**config.mk**
```make
export PLATFORM = ihp-sg13g2
export DESIGN_NAME = mult_div_unit_flat
export DESIGN_NICKNAME = d
export VERILOG_FILES = /design/src/rtl/mult_div_unit_if.sv /design/src/rtl/mult_div_unit.sv /design/src/flat_wrapper.sv
export SDC_FILE = /design/constraint.sdc
export NUM_CORES = 1
export LEC_CHECK = 0
export ABC_AREA = 1
export BUFFER_PORTS_ARGS = -buffer_cell sg13g2_buf_2
export CORE_MARGIN = 20
export CORE_UTILIZATION = 55
export CTS_BUF_LIST = sg13g2_buf_16
export CTS_CLUSTER_SIZE = 8
export DETAILED_ROUTE_END_ITERATION = 6
export HOLD_SLACK_MARGIN = 0.02
export PLACE_DENSITY = 0.89
export SLEW_MARGIN = 5
export SYNTH_ARGS = -nofsm -noshare
export SYNTH_HDL_FRONTEND = slang
export SYNTH_SLANG_ARGS = --single-unit
```
**constraint.sdc**
```tcl
create_clock -name clk -period 3.5 [get_ports clk]
set_input_delay 0.175 -clock clk [delete_from_list [all_inputs] [get_ports clk]]
set_output_delay 0.175 -clock clk [all_outputs]
set_load 0.01 [all_outputs]
```
**src/rtl/mult_div_unit_if.sv**
```systemverilog
// rtl/mult_div_unit_if.sv - request/result bundle for the iterative multiply/divide unit
// Purpose: groups the operation request (start/op/abort/a/b) and the result
//          (busy/done/div_zero/hi/lo) of mult_div_unit.
// Ports  : master drives the request and observes the result;
//          slave (the unit) observes the request and drives the result.
interface mult_div_unit_if #(
  parameter int WIDTH = 32
);
  logic             start;
  logic [1:0]       op;
  logic             abort;
  logic [WIDTH-1:0] a;
  logic [WIDTH-1:0] b;
  logic             busy;
  logic             done;
  logic             div_zero;
  logic [WIDTH-1:0] hi;
  logic [WIDTH-1:0] lo;

  modport master (
    output start, op, abort, a, b,
    input  busy, done, div_zero, hi, lo
  );

  modport slave (
    input  start, op, abort, a, b,
    output busy, done, div_zero, hi, lo
  );
endinterface

```
**src/rtl/mult_div_unit.sv**
```systemverilog
// rtl/mult_div_unit.sv - iterative one-bit-per-cycle signed/unsigned multiply and divide
// Purpose: MULT/MULTU produce the full 2*WIDTH product in {hi,lo}; DIV/DIVU
//          produce quotient in lo and remainder in hi (truncating toward zero).
// Ports  : clk   - clock, rising edge
//          reset - asynchronous active-low reset
//          bus   - mult_div_unit_if.slave (start/op/abort/a/b in,
//                  busy/done/div_zero/hi/lo out)
module mult_div_unit #(
  parameter int WIDTH = 32,
  parameter int CNT_W = $clog2(WIDTH) + 1
) (
  input  logic           clk,
  input  logic           reset,
  mult_div_unit_if.slave bus
);

  typedef enum logic [1:0] {IDLE, CALC, FIX, DONE} stateType;

  stateType         state, nextState;
  logic [CNT_W-1:0] cnt;
  logic [WIDTH-1:0] accHi;      // mult: running upper half; div: partial remainder
  logic [WIDTH-1:0] accLo;      // mult: multiplier shifting out / product low; div: dividend in, quotient out
  logic [WIDTH-1:0] operand;    // mult: multiplicand magnitude; div: divisor magnitude
  logic [WIDTH-1:0] hiReg, loReg;
  logic             isDiv, negLo, negHi, dzPending, divZeroReg;

  logic             accept, finish, signedOp, quotBit;
  logic [WIDTH-1:0] magA, magB;
  logic [WIDTH:0]   mulSum, divShift, divDiff;

  assign accept   = (state == IDLE) && bus.start && !bus.abort;
  assign finish   = (state == DONE) && !bus.abort;
  assign signedOp = ~bus.op[0];
  assign magA     = (signedOp && bus.a[WIDTH-1]) ? -bus.a : bus.a;
  assign magB     = (signedOp && bus.b[WIDTH-1]) ? -bus.b : bus.b;

  // Shift-add step: conditional add into the upper half, then shift the
  // whole {carry, accHi, accLo} right by one.
  assign mulSum   = {1'b0, accHi} + (accLo[0] ? {1'b0, operand} : '0);

  // Restoring divide step: bring the next dividend bit into the remainder and
  // keep the subtraction only when it did not borrow.
  assign divShift = {accHi, accLo[WIDTH-1]};
  assign divDiff  = divShift - {1'b0, operand};
  assign quotBit  = ~divDiff[WIDTH];

  always_ff @(posedge clk or negedge reset) begin
    if (!reset) state <= IDLE;
    else        state <= nextState;
  end

  always_comb begin
    nextState = state;
    case (state)
      IDLE: if (accept) nextState = (bus.op[1] && (bus.b == '0)) ? DONE : CALC;
      CALC: if (bus.abort) nextState = IDLE;
            else if (cnt == CNT_W'(WIDTH - 1)) nextState = FIX;
      FIX:  nextState = bus.abort ? IDLE : DONE;
      DONE: nextState = IDLE;
      default: nextState = IDLE;
    endcase
  end

  always_ff @(posedge clk or negedge reset) begin
    if (!reset) begin
      cnt        <= '0;
      accHi      <= '0;
      accLo      <= '0;
      operand    <= '0;
      hiReg      <= '0;
      loReg      <= '0;
      isDiv      <= 1'b0;
      negLo      <= 1'b0;
      negHi      <= 1'b0;
      dzPending  <= 1'b0;
      divZeroReg <= 1'b0;
    end else begin
      case (state)
        IDLE: if (accept) begin
          cnt        <= '0;
          accHi      <= '0;
          isDiv      <= bus.op[1];
          negLo      <= signedOp && (bus.a[WIDTH-1] ^ bus.b[WIDTH-1]);
          negHi      <= signedOp && bus.a[WIDTH-1];
          dzPending  <= bus.op[1] && (bus.b == '0);
          divZeroReg <= 1'b0;
          accLo      <= bus.op[1] ? magA : magB;
          operand    <= bus.op[1] ? magB : magA;
        end
        CALC: if (!bus.abort) begin
          cnt <= cnt + 1'b1;
          if (isDiv) begin
            accHi <= quotBit ? divDiff[WIDTH-1:0] : divShift[WIDTH-1:0];
            accLo <= {accLo[WIDTH-2:0], quotBit};
          end else begin
            accHi <= mulSum[WIDTH:1];
            accLo <= {mulSum[0], accLo[WIDTH-1:1]};
          end
        end
        FIX: if (!bus.abort) begin
          if (isDiv) begin
            accLo <= negLo ? -accLo : accLo;
            accHi <= negHi ? -accHi : accHi;
          end else if (negLo) begin
            {accHi, accLo} <= -{accHi, accLo};
          end
        end
        DONE: if (finish) begin
          // Committing on the way out of DONE lets an abort raised in DONE
          // still leave hi/lo/div_zero untouched.
          divZeroReg <= dzPending;
          if (!dzPending) begin
            hiReg <= accHi;
            loReg <= accLo;
          end
        end
        default: ;
      endcase
    end
  end

  // While DONE is being completed the fresh result is forwarded so that it is
  // visible in the same cycle as the done pulse.
  assign bus.busy     = (state != IDLE);
  assign bus.done     = finish;
  assign bus.div_zero = divZeroReg | (finish & dzPending);
  assign bus.hi       = (finish && !dzPending) ? accHi : hiReg;
  assign bus.lo       = (finish && !dzPending) ? accLo : loReg;

endmodule

```
**src/flat_wrapper.sv**
```systemverilog
// flat-port wrapper written by rule: the top's interface ports become plain ports
module mult_div_unit_flat 
#(
  parameter int WIDTH = 32,
  parameter int CNT_W = $clog2(WIDTH) + 1
)
  (clk, reset, bus_start, bus_op, bus_abort, bus_a, bus_b, bus_busy, bus_done, bus_div_zero, bus_hi, bus_lo);
  mult_div_unit_if #(.WIDTH(WIDTH)) bus_i ();
  input  logic clk;
  input  logic reset;
  input wire logic [$bits(bus_i.start)-1:0] bus_start;
  input wire logic [$bits(bus_i.op)-1:0] bus_op;
  input wire logic [$bits(bus_i.abort)-1:0] bus_abort;
  input wire logic [$bits(bus_i.a)-1:0] bus_a;
  input wire logic [$bits(bus_i.b)-1:0] bus_b;
  output wire logic [$bits(bus_i.busy)-1:0] bus_busy;
  output wire logic [$bits(bus_i.done)-1:0] bus_done;
  output wire logic [$bits(bus_i.div_zero)-1:0] bus_div_zero;
  output wire logic [$bits(bus_i.hi)-1:0] bus_hi;
  output wire logic [$bits(bus_i.lo)-1:0] bus_lo;
  assign bus_i.start = bus_start;
  assign bus_i.op = bus_op;
  assign bus_i.abort = bus_abort;
  assign bus_i.a = bus_a;
  assign bus_i.b = bus_b;
  assign bus_busy = bus_i.busy;
  assign bus_done = bus_i.done;
  assign bus_div_zero = bus_i.div_zero;
  assign bus_hi = bus_i.hi;
  assign bus_lo = bus_i.lo;
  mult_div_unit #(.WIDTH(WIDTH), .CNT_W(CNT_W)) u_core (.clk(clk), .reset(reset), .bus(bus_i));
endmodule
```
==> out/results.tsv, run 1 <==
stage	metric	value	unit
die	pin_count	137	
pwr	irDropWorstVdd	12.8	mV
die	die_h	251	um
route	wl_metal2	32600	um
timing	slew_headroom	77.3	%
die	tap_cells	0	
yosys	ys_types	31	
pwr	combPwrFrac	48.0	%
cells_and_area	syn_to_final_growth	27.0	%
yosys	yosys_warnings	1	
cells_and_area	multiInputGateArea	14200	um2
yosys	yosysSeqAreaShare	34.6	%
clocking	cts-buffers-inserted	49	
timing	hold_viol_final	0	
pwr	p_leak	1080	nW
critical_path	cp_slowest_stage_delay	190	ps
cells_and_area	layout_commonest_cell	buf_1	
critical_path	critical_path.most_common_cell	nor2_2	
critical_path	critical_path_class	reg2reg	
route	drt_wl_total	80200	um
yosys	netlist_instances	2033	
clocking	clock-root-buffer	buf_16	
pwr	p_switching	5.58	mW
critical_path	cp-start-kind	flip-flop	
clocking	cts_tree	done	
cells_and_area	final_layout_size_suffix_gt1_share	15.1	%
clocking	h-tree-depth	5	
global_route	global_route.usage.total	14.6	%
critical_path	critPathBufInv	6	
timing	fin_ws	-551	ps
pwr	power_density	456	nW/um2
yosys	syn_nets	2103	
global_route	grt.overflow.total	0	
critical_path	arrival	4220	ps
timing	clock_skew	5.95	ps
route	metal4_length	16600	um
route	routedWlPerCell	31.6	um
min_path	min_path_type	in2async	
critical_path	cp-startpoint	u_core.accLo[0]$_DFFE_PN0P_	
placement	place.gp.congestion	0.565	
timing	slew_viol_final	0	
global_route	grt_pass1_vias	15502	
timing	fin_hold_ws	136	ps
route	wl_metal3	30100	um
route	drtPass1Iterations	5	
critical_path	required	3670	ps
pwr	netSwitchingFraction	39.3	%
yosys	synth_ff_type	dfrbpq_1	
pwr	seqPwrFrac	31.7	%
cells_and_area	final.fill_count	1777	
timing	fin_crit	4050	ps
status	violations	max-fanout violations, negative setup slack	
clocking	worstSkewPairLatency	290	ps
critical_path	crit_fanout	4	
clocking	clkTransAtPathRegs	20	ps
pwr	power.internal	8.61	mW
critical_path	worst_setup_path_end_kind	flip-flop	
die	coreArea	43800	um2
global_route	grt_pass1_wl	107000	um
cells_and_area	n_antenna_cell	0	
placement	pre_cts_ws	-268	ps
route	vias	18404	
placement	hpwl	49100	um
critical_path	critPathSlowestCell	dfrbpq_2	
critical_path	cpLargestDelayFamily	simple AND/OR/NAND/NOR gates	
status	status	finished with violations	
die	die_w	251	um
route	vias_per_cell	7.25	
cells_and_area	final_nets	2597	
pwr	clock_power_share	20.3	%
route	drt-initial-drc-count	2156	
yosys	syn-cell-area	24500	um2
timing	timing.final.crit_share	116	%
route	drtAntennaViolNets	0	
cells_and_area	layout_common_cells	buf_1, nand2_1, o21ai_1	
timing	max_clock_freq	0.247	GHz
clocking	cts_hold_buf	0	
global_route	antenna_found_initial	0	
clocking	cts_sinks	173	
timing	drv_fanout	1	
yosys	syn_avg_cell_area	12.1	um2
timing	setup_viol	33	
timing	rsz0062_at_grt	true	
die	fp.dieArea	63000	um2
cells_and_area	seq_area	8490	um2
die	rows	55	
route	drcViolationCount	0	
global_route	grt_max_degree	17	
yosys	ys_seq_elements	173	
timing	worstMarginPinSlew	568	ps
critical_path	reg2reg_from	u_core.accLo[0]$_DFFE_PN0P_	
die	initial_utilization	55.9	%
run	maxCapViolations	0	
placement	port_buffers	136	
clocking	clk_path_buf_depth	3	
[per-stage QoR]
stage | instance area [um2] | util (%) | cells | power, mW | TNS (ps)
after detailed placement | 26500 | 60.5 | 2276 | 9.36 | -2580
after CTS | 29900 | 68.2 | 2482 | 12.7 | -249
after global placement | 26500 | 60.5 | 2276 | 9.14 | -331
after floorplan | 24500 | - | 2033 | 7.68 | -689
after global routing | 31100 | 71.0 | 2538 | 14.7 | -16030
final | 31100 | 71.0 | 2538 | 14.2 | -10190
[cells by family after synthesis]
family / count (synthesis) / synth area share, %
buffers and inverters: 361 / 9.75
flip-flops: 173 / 34.6
XOR/XNOR: 104 / 6.16
AND/OR/NAND/NOR: 845 / 27.8
AO/OA/AOI/OAI: 550 / 21.7
[worst paths after layout]
kind                                             endpoint  slack (ps)  cells past startpoint
max                          u_core.accHi[30]$_DFFE_PN0P_        -550                     39
min                          u_core.loReg[17]$_DFFE_PN0P_         140                      1
max reg2reg                  u_core.accHi[30]$_DFFE_PN0P_        -550                     39
min reg2reg                  u_core.hiReg[24]$_DFFE_PN0P_         290                      2
max in group asynchronous        u_core.isDiv$_DFFE_PN0P_        2270                      5
min in group clk           u_core.operand[20]$_DFFE_PN0P_         140                      3
[registers in the layout, indices dropped and copies added, names as in the netlist, 2 cells and up]
signal and count:
u_core.cnt 6, u_core.hiReg 32, u_core.accLo 32, u_core.accHi 32, u_core.loReg 32, u_core.operand 32
u_core.state 2
[synth_stat cells, types with 5 or more instances]
cell	n	area, um2
nor2_2	9	98.0
nand2_2	10	109
buf_1	141	1020
nand2b_1	73	662
nor2b_1	26	236
xnor2_1	62	900
nand3b_1	10	127
a22oi_1	96	1040
buf_2	13	118
nor2_1	200	1450
buf_4	8	116
nand2_1	357	2590
dfrbpq_1	173	8480
nand3_1	83	753
nor3_1	49	445
o21ai_1	225	2040
inv_1	194	1060
a221oi_1	24	348
a21oi_1	200	1810
xor2_1	42	610
nand4_1	7	76.2
a21o_1	5	63.5
nor3_2	7	114
[power groups by stage]
stage | Sequential (mW) | Clock, mW | Combinational, mW
6_report | 4.50 | 2.89 | 6.80
5_1_grt | 4.54 | 2.95 | 7.23
4_1_cts | 4.40 | 2.85 | 5.39
3_5_place_dp | 4.40 | 0 | 4.96
3_3_place_gp | 4.37 | 0 | 4.77
2_1_floorplan | 4.07 | 0 | 3.60
[layout make-up]
cell class,count,share of cell area [%]
multi-input combinational,1499,45.5
timing repair buffer,606,16.2
clock inverter,13,0.227
inverter,198,3.57
clock buffer,49,7.14
sequential,173,27.3
[metal layers]
metal,share of wire [%],global-route usage [%]
Metal5,1.1,0.0388
Metal4,21,3.59
Metal3,38,20.7
Metal2,41,36.0
[timing repair]
action,4_1_cts,5_1_grt
setup endpoints to repair,31,47
pin swaps,9,51
cloned,0,0
setup buffers,144,91
resized for setup,15,160
(Power assumes the default switching activity.)
==> run 2, diff against run 1 <==
Settings changed: CAP_MARGIN set to 20, PLACE_DENSITY 0.89 to 0.79.
==> run 2 against run 1 <==
Effect of this change:
- clock skew rose by 18 ps
- largest power group unchanged
- critical path depth unchanged
- wire length down 11%
- power down 10%
- highest routed layer unchanged
- via count decreased by 9.8%
- worst hold slack got worse by 16 ps
- the run still ends with max-fanout violations, negative setup slack unresolved
- largest cell class unchanged
- final cell count is 1.4% lower
- design area is 2.5% lower
- non-clock buffer count fell by 35
==> out/results.tsv, run 2 (synthesis gave the netlist of run 1 again) <==
stage	metric	value	unit	change
status	status	finished with violations		
status	violations	max-fanout violations, negative setup slack		
timing	rsz0062_at_grt	true		
critical_path	crit_fanout	4		unchanged
route	vias_per_cell	6.64		-8.5%
cells_and_area	syn_to_final_growth	23.8	%	
cells_and_area	n_antenna_cell	0		unchanged
timing	drv_fanout	1		unchanged
route	drcViolationCount	0		unchanged
timing	hold_viol_final	0		unchanged
critical_path	required	3670	ps	about the same
die	die_w	251	um	unchanged
timing	slew_headroom	83.1	%	+5.8 points
die	fp.dieArea	63000	um2	unchanged
critical_path	critical_path_class	reg2reg		
run	maxCapViolations	0		unchanged
cells_and_area	seq_area	8490	um2	about the same
placement	place.gp.congestion	0.564		about the same
route	vias	16609		-9.8%
critical_path	cpLargestDelayFamily	simple AND/OR/NAND/NOR gates		
timing	slew_viol_final	0		unchanged
route	drt-initial-drc-count	1501		-30%
placement	port_buffers	136		unchanged
timing	setup_viol	18		-45%
min_path	min_path_type	in2reg		
timing	fin_ws	-587	ps	-36.2 ps
critical_path	critical_path.most_common_cell	nand2_2		
global_route	grt.overflow.total	0		unchanged
pwr	irDropWorstVdd	9.02	mV	-29%
pwr	power_density	419	nW/um2	-8.0%
cells_and_area	multiInputGateArea	13900	um2	-2.2%
die	pin_count	137		unchanged
global_route	grt_max_degree	17		unchanged
cells_and_area	final_nets	2562		-1.3%
clocking	worstSkewPairLatency	300	ps	about the same
cells_and_area	layout_commonest_cell	buf_1		
timing	fin_setup_tns	-6600	ps	+3590 ps
route	drtAntennaViolNets	0		unchanged
clocking	cts_tree	done		
route	drt_wl_total	71200	um	-11%
route	drtPass1Iterations	5		unchanged
global_route	global_route.usage.total	15.0	%	+0.38 points
clocking	cts_hold_buf	0		unchanged
clocking	clkTransAtPathRegs	20	ps	about the same
critical_path	critPathBufInv	5		-1
die	rows	55		unchanged
global_route	antenna_found_initial	0		unchanged
critical_path	cp_slowest_stage_delay	200	ps	about the same
clocking	h-tree-depth	5		unchanged
critical_path	critPathSlowestCell	nor3_2		
die	initial_utilization	55.9	%	unchanged
clocking	clock-root-buffer	buf_16		
die	tap_cells	0		unchanged
critical_path	cp-start-kind	flip-flop		
clocking	cts-buffers-inserted	49		unchanged
clocking	clk_path_buf_depth	3		unchanged
global_route	grt_pass1_wl	110000	um	+2.1%
clocking	cts_sinks	173		unchanged
pwr	p_leak	1070	nW	-1.2%
timing	clock_skew	23.6	ps	+17.7 ps
critical_path	worst_setup_path_end_kind	flip-flop		
die	die_h	251	um	unchanged
route	routedWlPerCell	28.4	um	-10%
cells_and_area	layout.cells.non_filler	2503		-1.4%
timing	fin_crit	4090	ps	+36.2 ps
timing	max_clock_freq	0.245	GHz	-0.89%
placement	hpwl	49100	um	+0.12%
placement	dpl.cell_count	2280		+0.18%
timing	worstMarginPinSlew	423	ps	-145 ps
critical_path	arrival	4260	ps	+40 ps
global_route	grt_pass1_vias	15996		+3.2%
cells_and_area	layout_common_cells	buf_1, nand2_1, o21ai_1		
cells_and_area	final_layout_size_suffix_gt1_share	12.7	%	-2.3 points
cells_and_area	final.fill_count	2060		+16%
die	coreArea	43800	um2	unchanged
timing	timing.final.crit_share	117	%	+1.0 points
## run 2: worst reg2reg max path: cells and delay by family, from the launching register on
| kind | cells | stage delay (ps) |
|---|---|---|
| AND/OR/NAND/NOR | 34 | 3250 |
| buffers and inverters | 5 | 530 |
| flip-flops | 1 | 180 |
## run 2: cell type report
class                           instances  share of cell area (%)
Inverter                              198                    3.66
Clock inverter                         13                   0.233
Sequential cell                       173                    28.0
Multi-Input combinational cell       1499                    45.7
Timing Repair Buffer                  571                    15.1
Clock buffer                           49                    7.33
## run 2: timing repair
action                     in CTS  in global routing
setup endpoints to repair      12                 59
resized for setup               9                 82
setup buffers                 204                 32
pin swaps                       5                 31
hold endpoints to repair        0                  0
## run 2: through the flow
stage / hold WS, ps / util, % / power (mW) / instance area [um2] / setup slack (ps)
2_1_floorplan: 266 / - / 7.68 / 24500 / -203
3_3_place_gp: 277 / 60.5 / 9.14 / 26500 / -89.6
3_5_place_dp: 288 / 60.5 / 9.31 / 26500 / -180
4_1_cts: 85.3 / 69.2 / 12.2 / 30300 / -75.4
5_1_grt: 98.2 / 69.2 / 13.4 / 30300 / -965
6_report: 120 / 69.2 / 12.7 / 30300 / -587
## run 2: power breakdown
part | switching [mW] | internal [mW]
logic | 3.33 | 2.04
clock network | 0.847 | 2.04
registers | 0.550 | 3.91
total | 4.73 | 7.99
## run 2: metal layers
layer / routed length (um) / vias up / track usage [%] / share of wire (%)
Metal1: - / 7774 / - / -
Metal2: 31900 / 7515 / 36.1 / 45
Metal3: 29000 / 1291 / 21.5 / 41
Metal4: 10100 / 29 / 4.25 / 14
Metal5: 194 / - / 0.0333 / 0.27
## run 2: path summary, 6_finish.rpt
| path | depth (start not counted) | slack [ps] | start | endpoint |
|---|---|---|---|---|
| worst max-delay path | 39 | -590 | u_core.accLo[0]$_DFFE_PN0P_ | u_core.accHi[31]$_DFFE_PN0P_ |
| worst min-delay path | 3 | 120 | bus_b[31] | u_core.operand[31]$_DFFE_PN0P_ |
| worst max register to register | 39 | -590 | u_core.accLo[0]$_DFFE_PN0P_ | u_core.accHi[31]$_DFFE_PN0P_ |
| worst min register to register | 2 | 290 | u_core.loReg[3]$_DFFE_PN0P_ | u_core.loReg[3]$_DFFE_PN0P_ |
| max in group asynchronous | 5 | 2240 | reset | u_core.accHi[19]$_DFFE_PN0P_ |
| min in group asynchronous | 1 | 130 | reset | u_core.loReg[15]$_DFFE_PN0P_ |
==> run 3, diff against run 2 <==
Settings changed: SETUP_SLACK_MARGIN set to 0.1.
==> run 3 against run 2 <==
Effect of this change:
- the flow still finishes with violations (max-fanout violations, negative setup slack)
- sequential power is 0.9% higher
- first-iteration DRC count is 73% higher
- register-to-register slack worse by 550 ps
- flip-flop and latch count stayed put
- final cell count is 9.9% higher
- design area is 9.1% higher
- power is 11% higher
- worst setup slack worse by 550 ps
- critical path type unchanged
- highest routed layer unchanged
==> out/results.tsv, run 3 (synthesis gave the netlist of run 1 again) <==
stage	metric	value	unit	change
global_route	grt_max_degree	17		unchanged
route	vias	19474		+17%
placement	dpl.cell_count	2277		-0.13%
die	tap_cells	0		unchanged
timing	drv_fanout	1		unchanged
die	pin_count	137		unchanged
timing	fin_crit	4630	ps	+547 ps
route	drtAntennaViolNets	0		unchanged
clocking	cts_hold_buf	0		unchanged
status	violations	max-fanout violations, negative setup slack		
timing	fin_setup_tns	-22490	ps	-15890 ps
run	maxCapViolations	0		unchanged
cells_and_area	syn_to_final_growth	35.1	%	
critical_path	critPathSlowestCell	dfrbpq_2		
die	coreArea	43800	um2	unchanged
timing	fin_hold_ws	129	ps	+9.13 ps
route	drtPass1Iterations	5		unchanged
timing	timing.final.crit_share	132	%	+16 points
global_route	top_usage_layer	Metal2		
cells_and_area	final_layout_size_suffix_gt1_share	16.6	%	+3.8 points
timing	slew_viol_final	0		unchanged
timing	setup_viol	48		+30
route	drt-initial-drc-count	2596		+73%
critical_path	arrival	4790	ps	+530 ps
clocking	clk_path_buf_depth	3		unchanged
die	rows	55		unchanged
clocking	clkTransAtPathRegs	20	ps	about the same
timing	slew_headroom	78.4	%	-4.7 points
critical_path	worst_setup_path_end_kind	flip-flop		
critical_path	crit_fanout	2		-2
global_route	grt_pass1_vias	16271		+1.7%
timing	fin_ws	-1130	ps	-547 ps
critical_path	cp_slowest_stage_delay	200	ps	about the same
route	drcViolationCount	0		unchanged
cells_and_area	layout.cells.non_filler	2751		+9.9%
cells_and_area	layout_common_cells	buf_1, nand2_1, o21ai_1		
die	initial_utilization	55.9	%	unchanged
clocking	worstSkewPairLatency	300	ps	about the same
global_route	grt_use_metal2	38.6	%	+2.5 points
min_path	min_path_type	in2async		
cells_and_area	n_antenna_cell	0		unchanged
pwr	p_leak	979	nW	-8.2%
clocking	cts-buffers-inserted	49		unchanged
route	drt_wl_total	88700	um	+25%
clocking	clock-root-buffer	buf_16		
cells_and_area	stdcell_area	33100	um2	+9.1%
global_route	grt.overflow.total	0		unchanged
timing	worstMarginPinSlew	541	ps	+118 ps
placement	place.gp.congestion	0.565		about the same
critical_path	critical_path_class	reg2reg		
global_route	metal4_usage	3.54	%	-0.70 points
placement	port_buffers	136		unchanged
critical_path	critical_path.most_common_cell	buf_1		
route	routedWlPerCell	32.2	um	+13%
critical_path	required	3650	ps	-20 ps
clocking	cts_tree	done		
die	die_h	251	um	unchanged
status	status	finished with violations		
timing	clock_skew	11.2	ps	-12.4 ps
clocking	cts_sinks	173		unchanged
die	die_w	251	um	unchanged
pwr	irDropWorstVdd	9.28	mV	+2.9%
global_route	global_route.usage.total	15.4	%	+0.48 points
timing	hold_viol_final	0		unchanged
global_route	grt_pass1_wl	113000	um	+3.0%
global_route	antenna_found_initial	0		unchanged
route	vias_per_cell	7.08		+6.7%
die	fp.dieArea	63000	um2	unchanged
pwr	power_density	426	nW/um2	+1.5%
critical_path	cp-start-kind	flip-flop		
cells_and_area	layout_commonest_cell	buf_1		
placement	dpl_cell_area	26500	um2	about the same
clocking	h-tree-depth	5		unchanged
cells_and_area	final_nets	2810		+9.7%
timing	rsz0062_at_grt	true		
global_route	use_metal3	21.7	%	+0.25 points
timing	max_clock_freq	0.216	GHz	-12%
placement	hpwl	49300	um	+0.29%
cells_and_area	final.fill_count	1743		-15%
run 3: cell count changes in the layout (fill, tap and decap cells not counted), sizes merged:
cell / before / now
buf: 620 / 868
run 3: cell type report:
class                           instances  area, um2  share of cell area (%)
Clock inverter                         13       70.8                   0.214
Timing Repair Buffer                  819       7100                    21.4
Inverter                              198       1130                    3.43
Sequential cell                       173       8490                    25.6
Clock buffer                           49       2220                    6.71
Multi-Input combinational cell       1499      14100                    42.6
run 3: layer usage:
metal	share of wire (%)	wire length, um
Metal2	41	36300
Metal3	37	33200
Metal4	21	18200
Metal5	1.1	971
run 3: worst max-delay path: cells and delay by family, from the launching register on:
| family | cells | cell delay [ps] |
|---|---|---|
| buf+inv | 36 | 2610 |
| simple gates | 17 | 1550 |
| compound gates | 2 | 130 |
| flops | 1 | 200 |
run 3: timing repair:
item	4_1_cts	5_1_grt
endpoints found under the hold margin	0	0
pin swaps	21	56
resized for setup	39	231
endpoints found under the setup margin	33	55
gates cloned	0	0
setup buffers	292	120
run 3: final timing paths:
kind                                                  end  cells after the start  slack, ps                    startpoint
min in group clk           u_core.operand[14]$_DFFE_PN0P_                      3        170                     bus_a[14]
min reg2reg                  u_core.hiReg[11]$_DFFE_PN0P_                      2        300  u_core.hiReg[11]$_DFFE_PN0P_
min                           u_core.loReg[6]$_DFFE_PN0P_                      1        130                         reset
max in group asynchronous    u_core.hiReg[18]$_DFFE_PN0P_                      5       2330                         reset
max                          u_core.accLo[18]$_DFFE_PN0P_                     55      -1130   u_core.accLo[1]$_DFFE_PN0P_
max reg2reg                  u_core.accLo[18]$_DFFE_PN0P_                     55      -1130   u_core.accLo[1]$_DFFE_PN0P_
run 3: power breakdown:
part / switching (mW) / internal (mW) / total [mW]
Clock: 0.886 / 2.04 / 2.93
Sequential: 0.594 / 3.91 / 4.50
Combinational: 4.04 / 2.62 / 6.66
run 3: stage by stage:
step                      util [%]  setup slack, ps  total power [mW]
after CTS                     70.9            -44.7              12.9
after global placement        60.5            -7.38              9.15
after global routing          75.6            -1320              14.7
after detailed placement      60.5            -95.9              9.34
final                         75.6            -1130              14.1
after floorplan                  -             -203              7.68
